`src/rtl/plab1_idiv_pkg.sv`:
```
// Shared definitions for the variable-latency 32-bit unsigned divider:
// FSM state encoding and the fixed operand/message/count widths.
package plab1_idiv_pkg;

    localparam int OP_W  = 32;  // operand width
    localparam int MSG_W = 64;  // request/response message width
    localparam int CNT_W = 6;   // bits-remaining counter width (holds 0..32)
    localparam int LZ_W  = 4;   // leading-zero count width (holds 0..8)

    typedef enum logic [1:0] {
        ST_IDLE = 2'd0,
        ST_NORM = 2'd1,
        ST_DIV  = 2'd2,
        ST_DONE = 2'd3
    } state_t;

endpackage

```
`src/rtl/plab1_idiv_var_latency_if.sv`:
```
// val/rdy request and response channels of the divider.
// master = source/sink harness side, slave = divider side.
interface plab1_idiv_var_latency_if;

    logic                              req_val;
    logic                              req_rdy;
    logic [plab1_idiv_pkg::MSG_W-1:0]  req_msg;   // {dividend, divisor}
    logic                              resp_val;
    logic                              resp_rdy;
    logic [plab1_idiv_pkg::MSG_W-1:0]  resp_msg;  // {remainder, quotient}

    modport master (
        output req_val, req_msg, resp_rdy,
        input  req_rdy, resp_val, resp_msg
    );

    modport slave (
        input  req_val, req_msg, resp_rdy,
        output req_rdy, resp_val, resp_msg
    );

endinterface

```
`src/rtl/plab1_idiv_count_leading_zeros8.sv`:
```
// Leading-zero counter for one byte: 8 for an all-zero byte, otherwise the
// index of the first 1 counted from the MSB.
module plab1_idiv_count_leading_zeros8
    import plab1_idiv_pkg::*;
(
    input  logic [7:0]      i_byte,
    output logic [LZ_W-1:0] o_lz
);

    // Scan LSB to MSB so the most significant set bit is the last one to win.
    always_comb begin
        o_lz = LZ_W'(8);
        for (int i = 0; i < 8; i++) begin
            if (i_byte[i]) begin
                o_lz = LZ_W'(7 - i);
            end
        end
    end

endmodule

```
`src/rtl/plab1_idiv_var_latency.sv`:
```
// Iterative 32-bit unsigned divider. NORM skips leading zeros of the
// dividend up to 8 bits per cycle; DIV then retires one quotient bit per
// cycle by restoring division.
module plab1_idiv_var_latency
    import plab1_idiv_pkg::*;
(
    input  logic                    clk,
    input  logic                    reset,   // asynchronous, active-low
    plab1_idiv_var_latency_if.slave idiv
);

    // ---------------------------------------------------------------- datapath
    state_t           r_state;
    state_t           w_state_nxt;

    logic [OP_W-1:0]  r_dvd, r_dsr, r_rem, r_quo;
    logic [CNT_W-1:0] r_cnt;
    logic [OP_W-1:0]  w_dvd_nxt, w_dsr_nxt, w_rem_nxt, w_quo_nxt;
    logic [CNT_W-1:0] w_cnt_nxt;

    logic [OP_W-1:0]  w_a, w_b;
    logic [LZ_W-1:0]  w_lz;
    logic [CNT_W-1:0] w_lz_ext, w_sh;
    logic [OP_W:0]    w_t;
    logic             w_q_bit;
    logic             w_req_go, w_resp_go;
    logic             w_cnt_zero, w_lz_full;

    assign w_a = idiv.req_msg[MSG_W-1:OP_W];
    assign w_b = idiv.req_msg[OP_W-1:0];

    plab1_idiv_count_leading_zeros8 u_clz (
        .i_byte (r_dvd[OP_W-1:OP_W-8]),
        .o_lz   (w_lz)
    );

    // Normalisation shift never exceeds the bits still to be processed.
    assign w_lz_ext = CNT_W'(w_lz);
    assign w_sh     = (w_lz_ext < r_cnt) ? w_lz_ext : r_cnt;

    // The restoring subtract keeps the remainder below the divisor, so the
    // remainder register needs only 32 bits; bit 32 lives only in the trial value.
    assign w_t     = {r_rem, r_dvd[OP_W-1]};
    assign w_q_bit = (w_t >= {1'b0, r_dsr});

    assign w_req_go  = idiv.req_val  && idiv.req_rdy;
    assign w_resp_go = idiv.resp_val && idiv.resp_rdy;

    // Next values of the data registers for each state.
    // NOTE: every combinational output gets a default first so no path leaves it unassigned (no latch).
    always_comb begin
        w_dvd_nxt = r_dvd;
        w_dsr_nxt = r_dsr;
        w_rem_nxt = r_rem;
        w_quo_nxt = r_quo;
        w_cnt_nxt = r_cnt;
        unique case (r_state)
            ST_IDLE: begin
                if (w_req_go) begin
                    w_dvd_nxt = w_a;
                    w_dsr_nxt = w_b;
                    w_rem_nxt = '0;
                    w_quo_nxt = '0;
                    w_cnt_nxt = CNT_W'(OP_W);
                    // Divide by zero: the result is final at once. A zero
                    // count makes the single NORM pass shift by 0 and exit,
                    // which gives the one-cycle latency.
                    if (w_b == '0) begin
                        w_quo_nxt = '1;
                        w_rem_nxt = w_a;
                        w_cnt_nxt = '0;
                    end
                end
            end
            ST_NORM: begin
                w_dvd_nxt = r_dvd << w_sh;
                w_cnt_nxt = r_cnt - w_sh;
            end
            ST_DIV: begin
                w_rem_nxt = w_q_bit ? (w_t[OP_W-1:0] - r_dsr) : w_t[OP_W-1:0];
                w_quo_nxt = {r_quo[OP_W-2:0], w_q_bit};
                w_dvd_nxt = r_dvd << 1;
                w_cnt_nxt = r_cnt - 1'b1;
            end
            default: ;
        endcase
    end

    // Data registers; all cleared while reset is low.
    // NOTE: data registers get an explicit reset here because reset must also abort any division in flight.
    always_ff @(posedge clk or negedge reset) begin
        if (!reset) begin
            r_dvd <= '0;
            r_dsr <= '0;
            r_rem <= '0;
            r_quo <= '0;
            r_cnt <= '0;
        end else begin
            // NOTE: non-blocking assignments so every register samples pre-edge values.
            r_dvd <= w_dvd_nxt;
            r_dsr <= w_dsr_nxt;
            r_rem <= w_rem_nxt;
            r_quo <= w_quo_nxt;
            r_cnt <= w_cnt_nxt;
        end
    end

    assign idiv.resp_msg = {r_rem, r_quo};

    // ----------------------------------------------------------------- control
    assign w_cnt_zero = (w_cnt_nxt == '0);
    assign w_lz_full  = (w_lz == LZ_W'(8));

    // State register.
    always_ff @(posedge clk or negedge reset) begin
        if (!reset) begin
            r_state <= ST_IDLE;
        end else begin
            r_state <= w_state_nxt;
        end
    end

    // Next-state logic and handshake outputs decoded from the state only.
    always_comb begin
        w_state_nxt   = r_state;
        idiv.req_rdy  = 1'b0;
        idiv.resp_val = 1'b0;
        unique case (r_state)
            ST_IDLE: begin
                idiv.req_rdy = reset;
                if (w_req_go) begin
                    w_state_nxt = ST_NORM;
                end
            end
            ST_NORM: begin
                if (w_cnt_zero) begin
                    w_state_nxt = ST_DONE;
                end else if (!w_lz_full) begin
                    w_state_nxt = ST_DIV;
                end
            end
            ST_DIV: begin
                if (w_cnt_zero) begin
                    w_state_nxt = ST_DONE;
                end
            end
            ST_DONE: begin
                idiv.resp_val = 1'b1;
                if (w_resp_go) begin
                    w_state_nxt = ST_IDLE;
                end
            end
            default: w_state_nxt = ST_IDLE;
        endcase
    end

endmodule

```
`src/flat_wrapper.sv`:
```
// flat-port wrapper written by rule: the top's interface ports become plain ports
module plab1_idiv_var_latency_flat import plab1_idiv_pkg::*;
  (clk, reset, idiv_req_val, idiv_req_msg, idiv_resp_rdy, idiv_req_rdy, idiv_resp_val, idiv_resp_msg);
  plab1_idiv_var_latency_if idiv_i ();
  input  logic clk;
  input  logic reset;
  input wire logic [$bits(idiv_i.req_val)-1:0] idiv_req_val;
  input wire logic [$bits(idiv_i.req_msg)-1:0] idiv_req_msg;
  input wire logic [$bits(idiv_i.resp_rdy)-1:0] idiv_resp_rdy;
  output wire logic [$bits(idiv_i.req_rdy)-1:0] idiv_req_rdy;
  output wire logic [$bits(idiv_i.resp_val)-1:0] idiv_resp_val;
  output wire logic [$bits(idiv_i.resp_msg)-1:0] idiv_resp_msg;
  assign idiv_i.req_val = idiv_req_val;
  assign idiv_i.req_msg = idiv_req_msg;
  assign idiv_i.resp_rdy = idiv_resp_rdy;
  assign idiv_req_rdy = idiv_i.req_rdy;
  assign idiv_resp_val = idiv_i.resp_val;
  assign idiv_resp_msg = idiv_i.resp_msg;
  plab1_idiv_var_latency u_core (.clk(clk), .reset(reset), .idiv(idiv_i));
endmodule
```
`config.mk`:
```
export PLATFORM = ihp-sg13g2
export DESIGN_NAME = plab1_idiv_var_latency_flat
export DESIGN_NICKNAME = d
export VERILOG_FILES = /design/src/rtl/plab1_idiv_pkg.sv /design/src/rtl/plab1_idiv_var_latency_if.sv /design/src/rtl/plab1_idiv_count_leading_zeros8.sv /design/src/rtl/plab1_idiv_var_latency.sv /design/src/flat_wrapper.sv
export SDC_FILE = /design/constraint.sdc
export NUM_CORES = 1
export LEC_CHECK = 0
export BUFFER_PORTS_ARGS = -buffer_cell sg13g2_buf_2
export CAP_MARGIN = 20
export CORE_MARGIN = 18
export CORE_UTILIZATION = 60
export DETAILED_ROUTE_END_ITERATION = 10
export HOLD_SLACK_MARGIN = 0.12
export PLACE_DENSITY = 0.79
export SYNTH_ARGS = -nofsm -noshare
export SYNTH_HDL_FRONTEND = slang
export SYNTH_HIERARCHICAL = 1
export SYNTH_SLANG_ARGS = --single-unit
export TNS_END_PERCENT = 50
```
`constraint.sdc`:
```
create_clock -name clk -period 2.35 [get_ports clk]
set_input_delay 0.1175 -clock clk [delete_from_list [all_inputs] [get_ports clk]]
set_output_delay 0.1175 -clock clk [all_outputs]
set_load 0.01 [all_outputs]
```
; After elaboration in Yosys (flattened, before gate mapping)
; Cells that the tools add are included.
[word_totals]
ff_bits = 136
in_bits = 68
output_inout_bits = 66
elab_cells = 60
[classes]
addsub = 3
n_lt_le_gt_ge = 2
n_eq_ne = 8
shifts = 1
mux = 29
n_reduce_logical = 11
[op_table]
columns = operator, count
row1 = $mux W32, 6
row2 = $pmux W32 S2, 2
row3 = $pmux W32 S3, 1
row4 = $ge A33 B32 Y1, 1
row5 = $logic_not A32 Y1, 1
row6 = $mux W4, 8
row7 = $shl A32 B6 Y32, 1
row8 = $sub A32 B32 Y32, 1
row9 = $mux W6, 3
row10 = $pmux W6 S3, 1
row11 = $mux W2, 5
row12 = $pmux W2 S4, 1
row13 = $logic_not A6 Y1, 1
row14 = $lt A4 B6 Y1, 1
row15 = $ne A2 B1 Y1 const B, 3
row16 = $reduce_and A2 Y1, 3
row17 = $sub A6 B1 Y6 const B, 1
row18 = $sub A6 B6 Y6, 1
row19 = $eq A2 B2 Y1 const B, 2
row20 = $eq A4 B4 Y1 const B, 1
row21 = $reduce_and A4 Y1, 1
row22 = $ne A3 B2 Y1 const B, 1
row23 = $reduce_bool A3 Y1, 1
row24 = $eq A2 B1 Y1 const B, 1
row25 = other kinds (4), 6

; Depth between registers and ports, before layout
[depth]
word_depth = 15
mapped_depth = 19
depth_no_buf = 15

; By module
; The synthesis kept the hierarchy.
[modules_own_cells]
columns = mod, n_inst, cells_each, area_per_inst_um2, seq_area_each_um2
row1 = plab1_idiv_var_latency, 1, 1290, 18678.9, 6662.5
row2 = plab1_idiv_count_leading_zeros8, 1, 16, 156.0, 0.0

; Worst setup path before layout
; OpenSTA, ideal clock, no wires.
[synth_timing]
path_type = reg2reg
start = register u_core.r_dvd[24]
end = register u_core.r_dvd[10]
setup_ns = 0.126
arrival_ns = 1.981
slack_ns = 0.243
stages_incl_launch_ff = 17
n_path_buf = 3
path_cell_list = dfrbpq_1 > nor2b_1 > o21ai_1 > nand2_1 > nand2b_1 > a221oi_1 > o21ai_1 > a21oi_1 > nor2_1 > mux2_1 > buf_4 > buf_8 > buf_8 > mux2_1 > mux2_1 > a221oi_1 > a21oi_1
[synth_between]
elab_chain_len = 12
[synth_lines]
columns = item, line_no
row1 = start: declaration, plab1_idiv_var_latency.sv:16  ; logic [OP_W-1:0] r_dvd, r_dsr, r_rem, r_quo;
row2 = start signal: assignment, plab1_idiv_var_latency.sv:100  ; r_dvd <= w_dvd_nxt;
row3 = $mux W4 (*) (8 in a row), plab1_idiv_count_leading_zeros8.sv:14  ; if (i_byte[i]) begin
row4 = named net u_core.w_lz[0], plab1_idiv_var_latency.sv:22  ; logic [LZ_W-1:0] w_lz;
row5 = $lt A4 B6 Y1, plab1_idiv_var_latency.sv:39  ; assign w_sh = (w_lz_ext < r_cnt) ? w_lz_ext : r_cnt;
row6 = $mux W6 (*), plab1_idiv_var_latency.sv:39
row7 = $shl A32 B6 Y32 (*), plab1_idiv_var_latency.sv:76  ; w_dvd_nxt = r_dvd << w_sh;
row8 = $pmux W32 S3 (*), plab1_idiv_var_latency.sv:57  ; unique case (r_state)
; Mark *: on every way through the listed nets, which the timed path passes. The rest lies on a longest branch.
; A chain may end at the register's enable or synchronous reset.

; Final worst setup path
[layout_timing]
start = register u_core.r_dvd[24]
end = register u_core.r_dvd[25]
; Same word-level chain as after synthesis.

==> summary.md <==
| Metric | Value |
|---|---|
| Outcome | `finished with violations` |
| Failing checks | `fanout limit, setup timing` |
| Seq/Total Area, Yosys | `35.37%` |
| Top cell by count, worst path | `mux2_1` |
| Die H | `213.2 µm` |
| Most common cell in the netlist | `o21ai_1` |
| Leakage power | `663.9 nW` |
| Die W | `213.2 µm` |
| Element type at the critical path end | `register` |
| Vias in the first global route | `10696` |
| Crit Path Class | `register to register` |
| Die area | `0.04545 mm²` |
| Largest net degree at the start of global routing | `17` |
| Cell taking the most area after synthesis | `dfrbpq_1` |
| CTS buffer count | `49` |
| Num tapcells | `0` |
| Crit path DAT | `2630 ps` |
| Total gr overflow | `0` |
| Non-Filler Instances | `1631` |
| Drt pass-1 iters | `5` |
| Crit path max fanout | `8` |
| Clk pwr share | `17.9%` |
| Worst Hold Slack | `183.3 ps` |
| Gpl congestion | `0.4989` |
| Initial antenna violation count | `0` |
| Logic gate share of total power | `49.6%` |
| Number of port buffers | `133` |
| Worst reg2reg path startpoint | `u_core/r_dvd[24]` |
| Slew Limit Fails | `0` |
| Cell variety after synth | `38` |
| Crit. Startpoint | `u_core/r_dvd[24]` |
| Placed wire-length estimate | `34480 µm` |
| Hold Fails Final Rpt | `0` |
| Overall power | `16.25 mW` |
| Crit path max-delay cell type | `dfrbpq_2` |
| Vias | `11274` |
| Core ar. | `0.03071 mm²` |
| Mapped Cells | `1306` |
| Post-DR vias/cell | `6.912` |
| Initial DRC count | `945` |
| Worst Skew | `7.979 ps` |
| DRC Markers | `0` |
| Layout area overhead | `22.34%` |
| R2R Setup Slk | `-30 ps` |
| Fillers | `1339` |
| Number of H-tree levels | `5` |
| # rows | `46` |
| Top_reg_cell synth | `dfrbpq_1` |
| Top post-synthesis cells by area | `dfrbpq_1 35%, mux2_1 9.7%, o21ai_1 7.5%, a21oi_1 6.6%, nand2_1 4.9%` |
| Clock transition at the registers of the reported paths | `20 ps` |
| CP max stage delay | `200 ps` |
| Seq cells post-synth | `136` |
| Syn Nets | `1374` |
| Wirelength, routed | `47030 µm` |
| Avg WL per Cell | `28.83 µm` |
| Detail Route Antenna Nets | `0` |
| Final setup violating endpoints | `4` |
| Final min period | `2383 ps` |
| WP buf/inv | `3` |
| CTS tree | `built` |
| Critical path depth in cells | `17` |
| Dpl cells | `1491` |
| Power Density | `705.3 mW/mm²` |
| Max Cap Viol | `0` |
| R2R Path End | `u_core/r_dvd[25]` |
| Fin crit share | `101.4%` |
| Clock latency on the worst-skew pair | `370 ps` |
| Clk sinks | `136` |
| Nets@finish | `1693` |
| CP required | `2590 ps` |
| Hold Path Class | `input pin to asynchronous set/reset pin` |
| Worst path cell trace | `buf_1, o21ai_1, a21oi_1, nor2_2, a21oi_2, a221oi_1, o21ai_1, a21oi_2, nor2_2, mux2_2, buf_2, buf_8, mux2_1, mux2_1, mux2_1, a22oi_1, nand2_1` |
| Switching pwr | `6.097 mW` |
| Max_slew headroom | `84.50%` |
| Fin worst setup slack | `-32.87 ps` |
| Sw Ratio | `37.51%` |
| Worst-Margin Slew | `388.6 ps` |
| Int Power | `10.16 mW` |
| First-pass GRT wire length | `71960 µm` |
| Mapped Area | `0.01884 mm²` |
| I/O pin count | `134` |
| Clk buf depth | `3` |
| Critical Path Start Type | `register` |
| Sequential share of power | `32.5%` |
| Unrepaired setup endpoints after global routing | `true` |
| Setup crit end | `u_core/r_dvd[25]` |
| Most common library cells after synthesis | `155 x o21ai_1, 137 x a21oi_1, 136 x dfrbpq_1` |
| Top cell type's share of synthesized area | `35.37%` |
| Worst vdd ir | `9826 µV` |
| Share of cells above drive strength 1 | `15.57%` |
| CP top delay family | `compound AO/OA/AOI/OAI gates` |
| Starting Density | `61.33%` |
| Fmax | `419.7 MHz` |
| Setup TNS | `-50.20 ps` |
| Yosys Warn Count | `5` |
| Max-fanout violation count | `1` |
| R2R depth | `17` |
| Synth Area per Inst | `14.42 µm²` |
| Ant. Diodes | `0` |
| Root buffer cell | `buf_8` |
| Global Route Usage Sum | `13.44%` |
==> cell usage in the layout (no fill, tap or decap), drive strengths merged <==
| master | synthesis | routed |
|---|---|---|
| and2 | 15 | 15 |
| inv | 84 | 92 |
| a21o | 16 | 16 |
| a22oi | 58 | 58 |
| xnor2 | 55 | 55 |
| o21ai | 155 | 155 |
| nor2 | 76 | 76 |
| nand3b | 6 | 6 |
| or2 | 5 | 5 |
| dlygate4sd3 | 0 | 65 |
| buf | 115 | 367 |
| dfrbpq | 136 | 136 |
| nand2b | 27 | 27 |
| mux2 | 101 | 101 |
| or3 | 1 | 1 |
| or4 | 3 | 3 |
| nor2b | 36 | 36 |
| nor3 | 28 | 28 |
| nor4 | 14 | 14 |
| xor2 | 12 | 12 |
| and4 | 7 | 7 |
| nand3 | 25 | 25 |
| and3 | 6 | 6 |
| mux4 | 5 | 5 |
| a221oi | 46 | 46 |
| nand2 | 127 | 127 |
| a21oi | 139 | 139 |
| nand4 | 8 | 8 |
==> metrics by stage <==
| step | worst slack, ps | cell area (µm²) | utilization (%) |
|---|---|---|---|
| floorplan | 242.6 | 18840 | - |
| global placement | -20.83 | 20120 | 65.51 |
| detailed placement | -48.41 | 20120 | 65.51 |
| CTS | 10.84 | 22760 | 74.10 |
| global route | -143.3 | 23040 | 75.03 |
| finish | -32.87 | 23040 | 75.03 |
==> worst min path at each step <==
stage / startpoint / depth (start not counted) / endpoint / slack, ps
2_1_floorplan: reset / 0 / u_core/r_cnt[0] / 210
3_3_place_gp: u_core/r_quo[31] / 2 / u_core/r_quo[31] / 270
3_5_place_dp: u_core/r_quo[31] / 2 / u_core/r_quo[31] / 280
4_1_cts: reset / 2 / u_core/r_quo[24] / 160
5_1_grt: reset / 2 / u_core/r_quo[25] / 170
6_report: reset / 2 / u_core/r_quo[24] / 180
==> state kept, by name, summed over array words and instances (netlist names) <==
register / cells
u_core/r_state: 2
u_core/r_dsr: 32
u_core/r_rem: 32
u_core/r_quo: 32
u_core/r_cnt: 6
u_core/r_dvd: 32
==> cells by family after synthesis <==
group	after synthesis	synth area share, %
DFF	136	35.37
AOI/OAI and AO/OA	414	22.18
and+or+nand+nor	384	17.60
muxes	106	10.74
buffers and inverters	199	8.940
xor gates and xnor gates	67	5.163
==> per-layer routing <==
layer,part of all wire (%),up-vias,routed length (µm),GRT usage [%]
Metal3,42,602,19660,20.09
Metal4,7.4,4,3494,0.6736
Metal1,-,5356,-,-
Metal5,0.023,-,11,0
Metal2,51,5312,23860,34.68
==> cell type report <==
| class | count | area, µm² | share of cell area (%) |
|---|---|---|---|
| multi-input cells | 971 | 10560 | 45.83 |
| flip-flops and latches | 136 | 6682 | 29.00 |
| repair buffers | 383 | 3787 | 16.43 |
| clock buffers | 49 | 1504 | 6.527 |
| clock inverters | 8 | 43.55 | 0.1890 |
| inverters | 84 | 466.3 | 2.023 |
==> worst reg2reg max path, delay by kind of cell, from the launching register on <==
kind	cells	stage delay, ps
AO/OA/AOI/OAI	7	850
buffers and inverters	3	300
flip-flops	1	200
multiplexers	4	650
AND/OR/NAND/NOR	3	250
==> power by group through the flow <==
stage          logic, mW  clock network, mW  registers (mW)
6_report            8.06               2.91            5.28
5_1_grt             8.75               3.03            5.38
4_1_cts             7.60               2.91            5.24
3_5_place_dp        7.40                  0            5.24
3_3_place_gp        7.26                  0            5.22
2_1_floorplan       6.09                  0            4.95
==> repair_timing <==
item / in CTS / in global routing
hold buffers: 65 / 0
setup endpoints to repair: 22 / 56
resized for setup: 8 / 44
pin swaps: 1 / 43
hold endpoints to repair: 81 / 0
setup buffers: 1 / 17
cloned: 0 / 0
(Power assumes the default switching activity.)
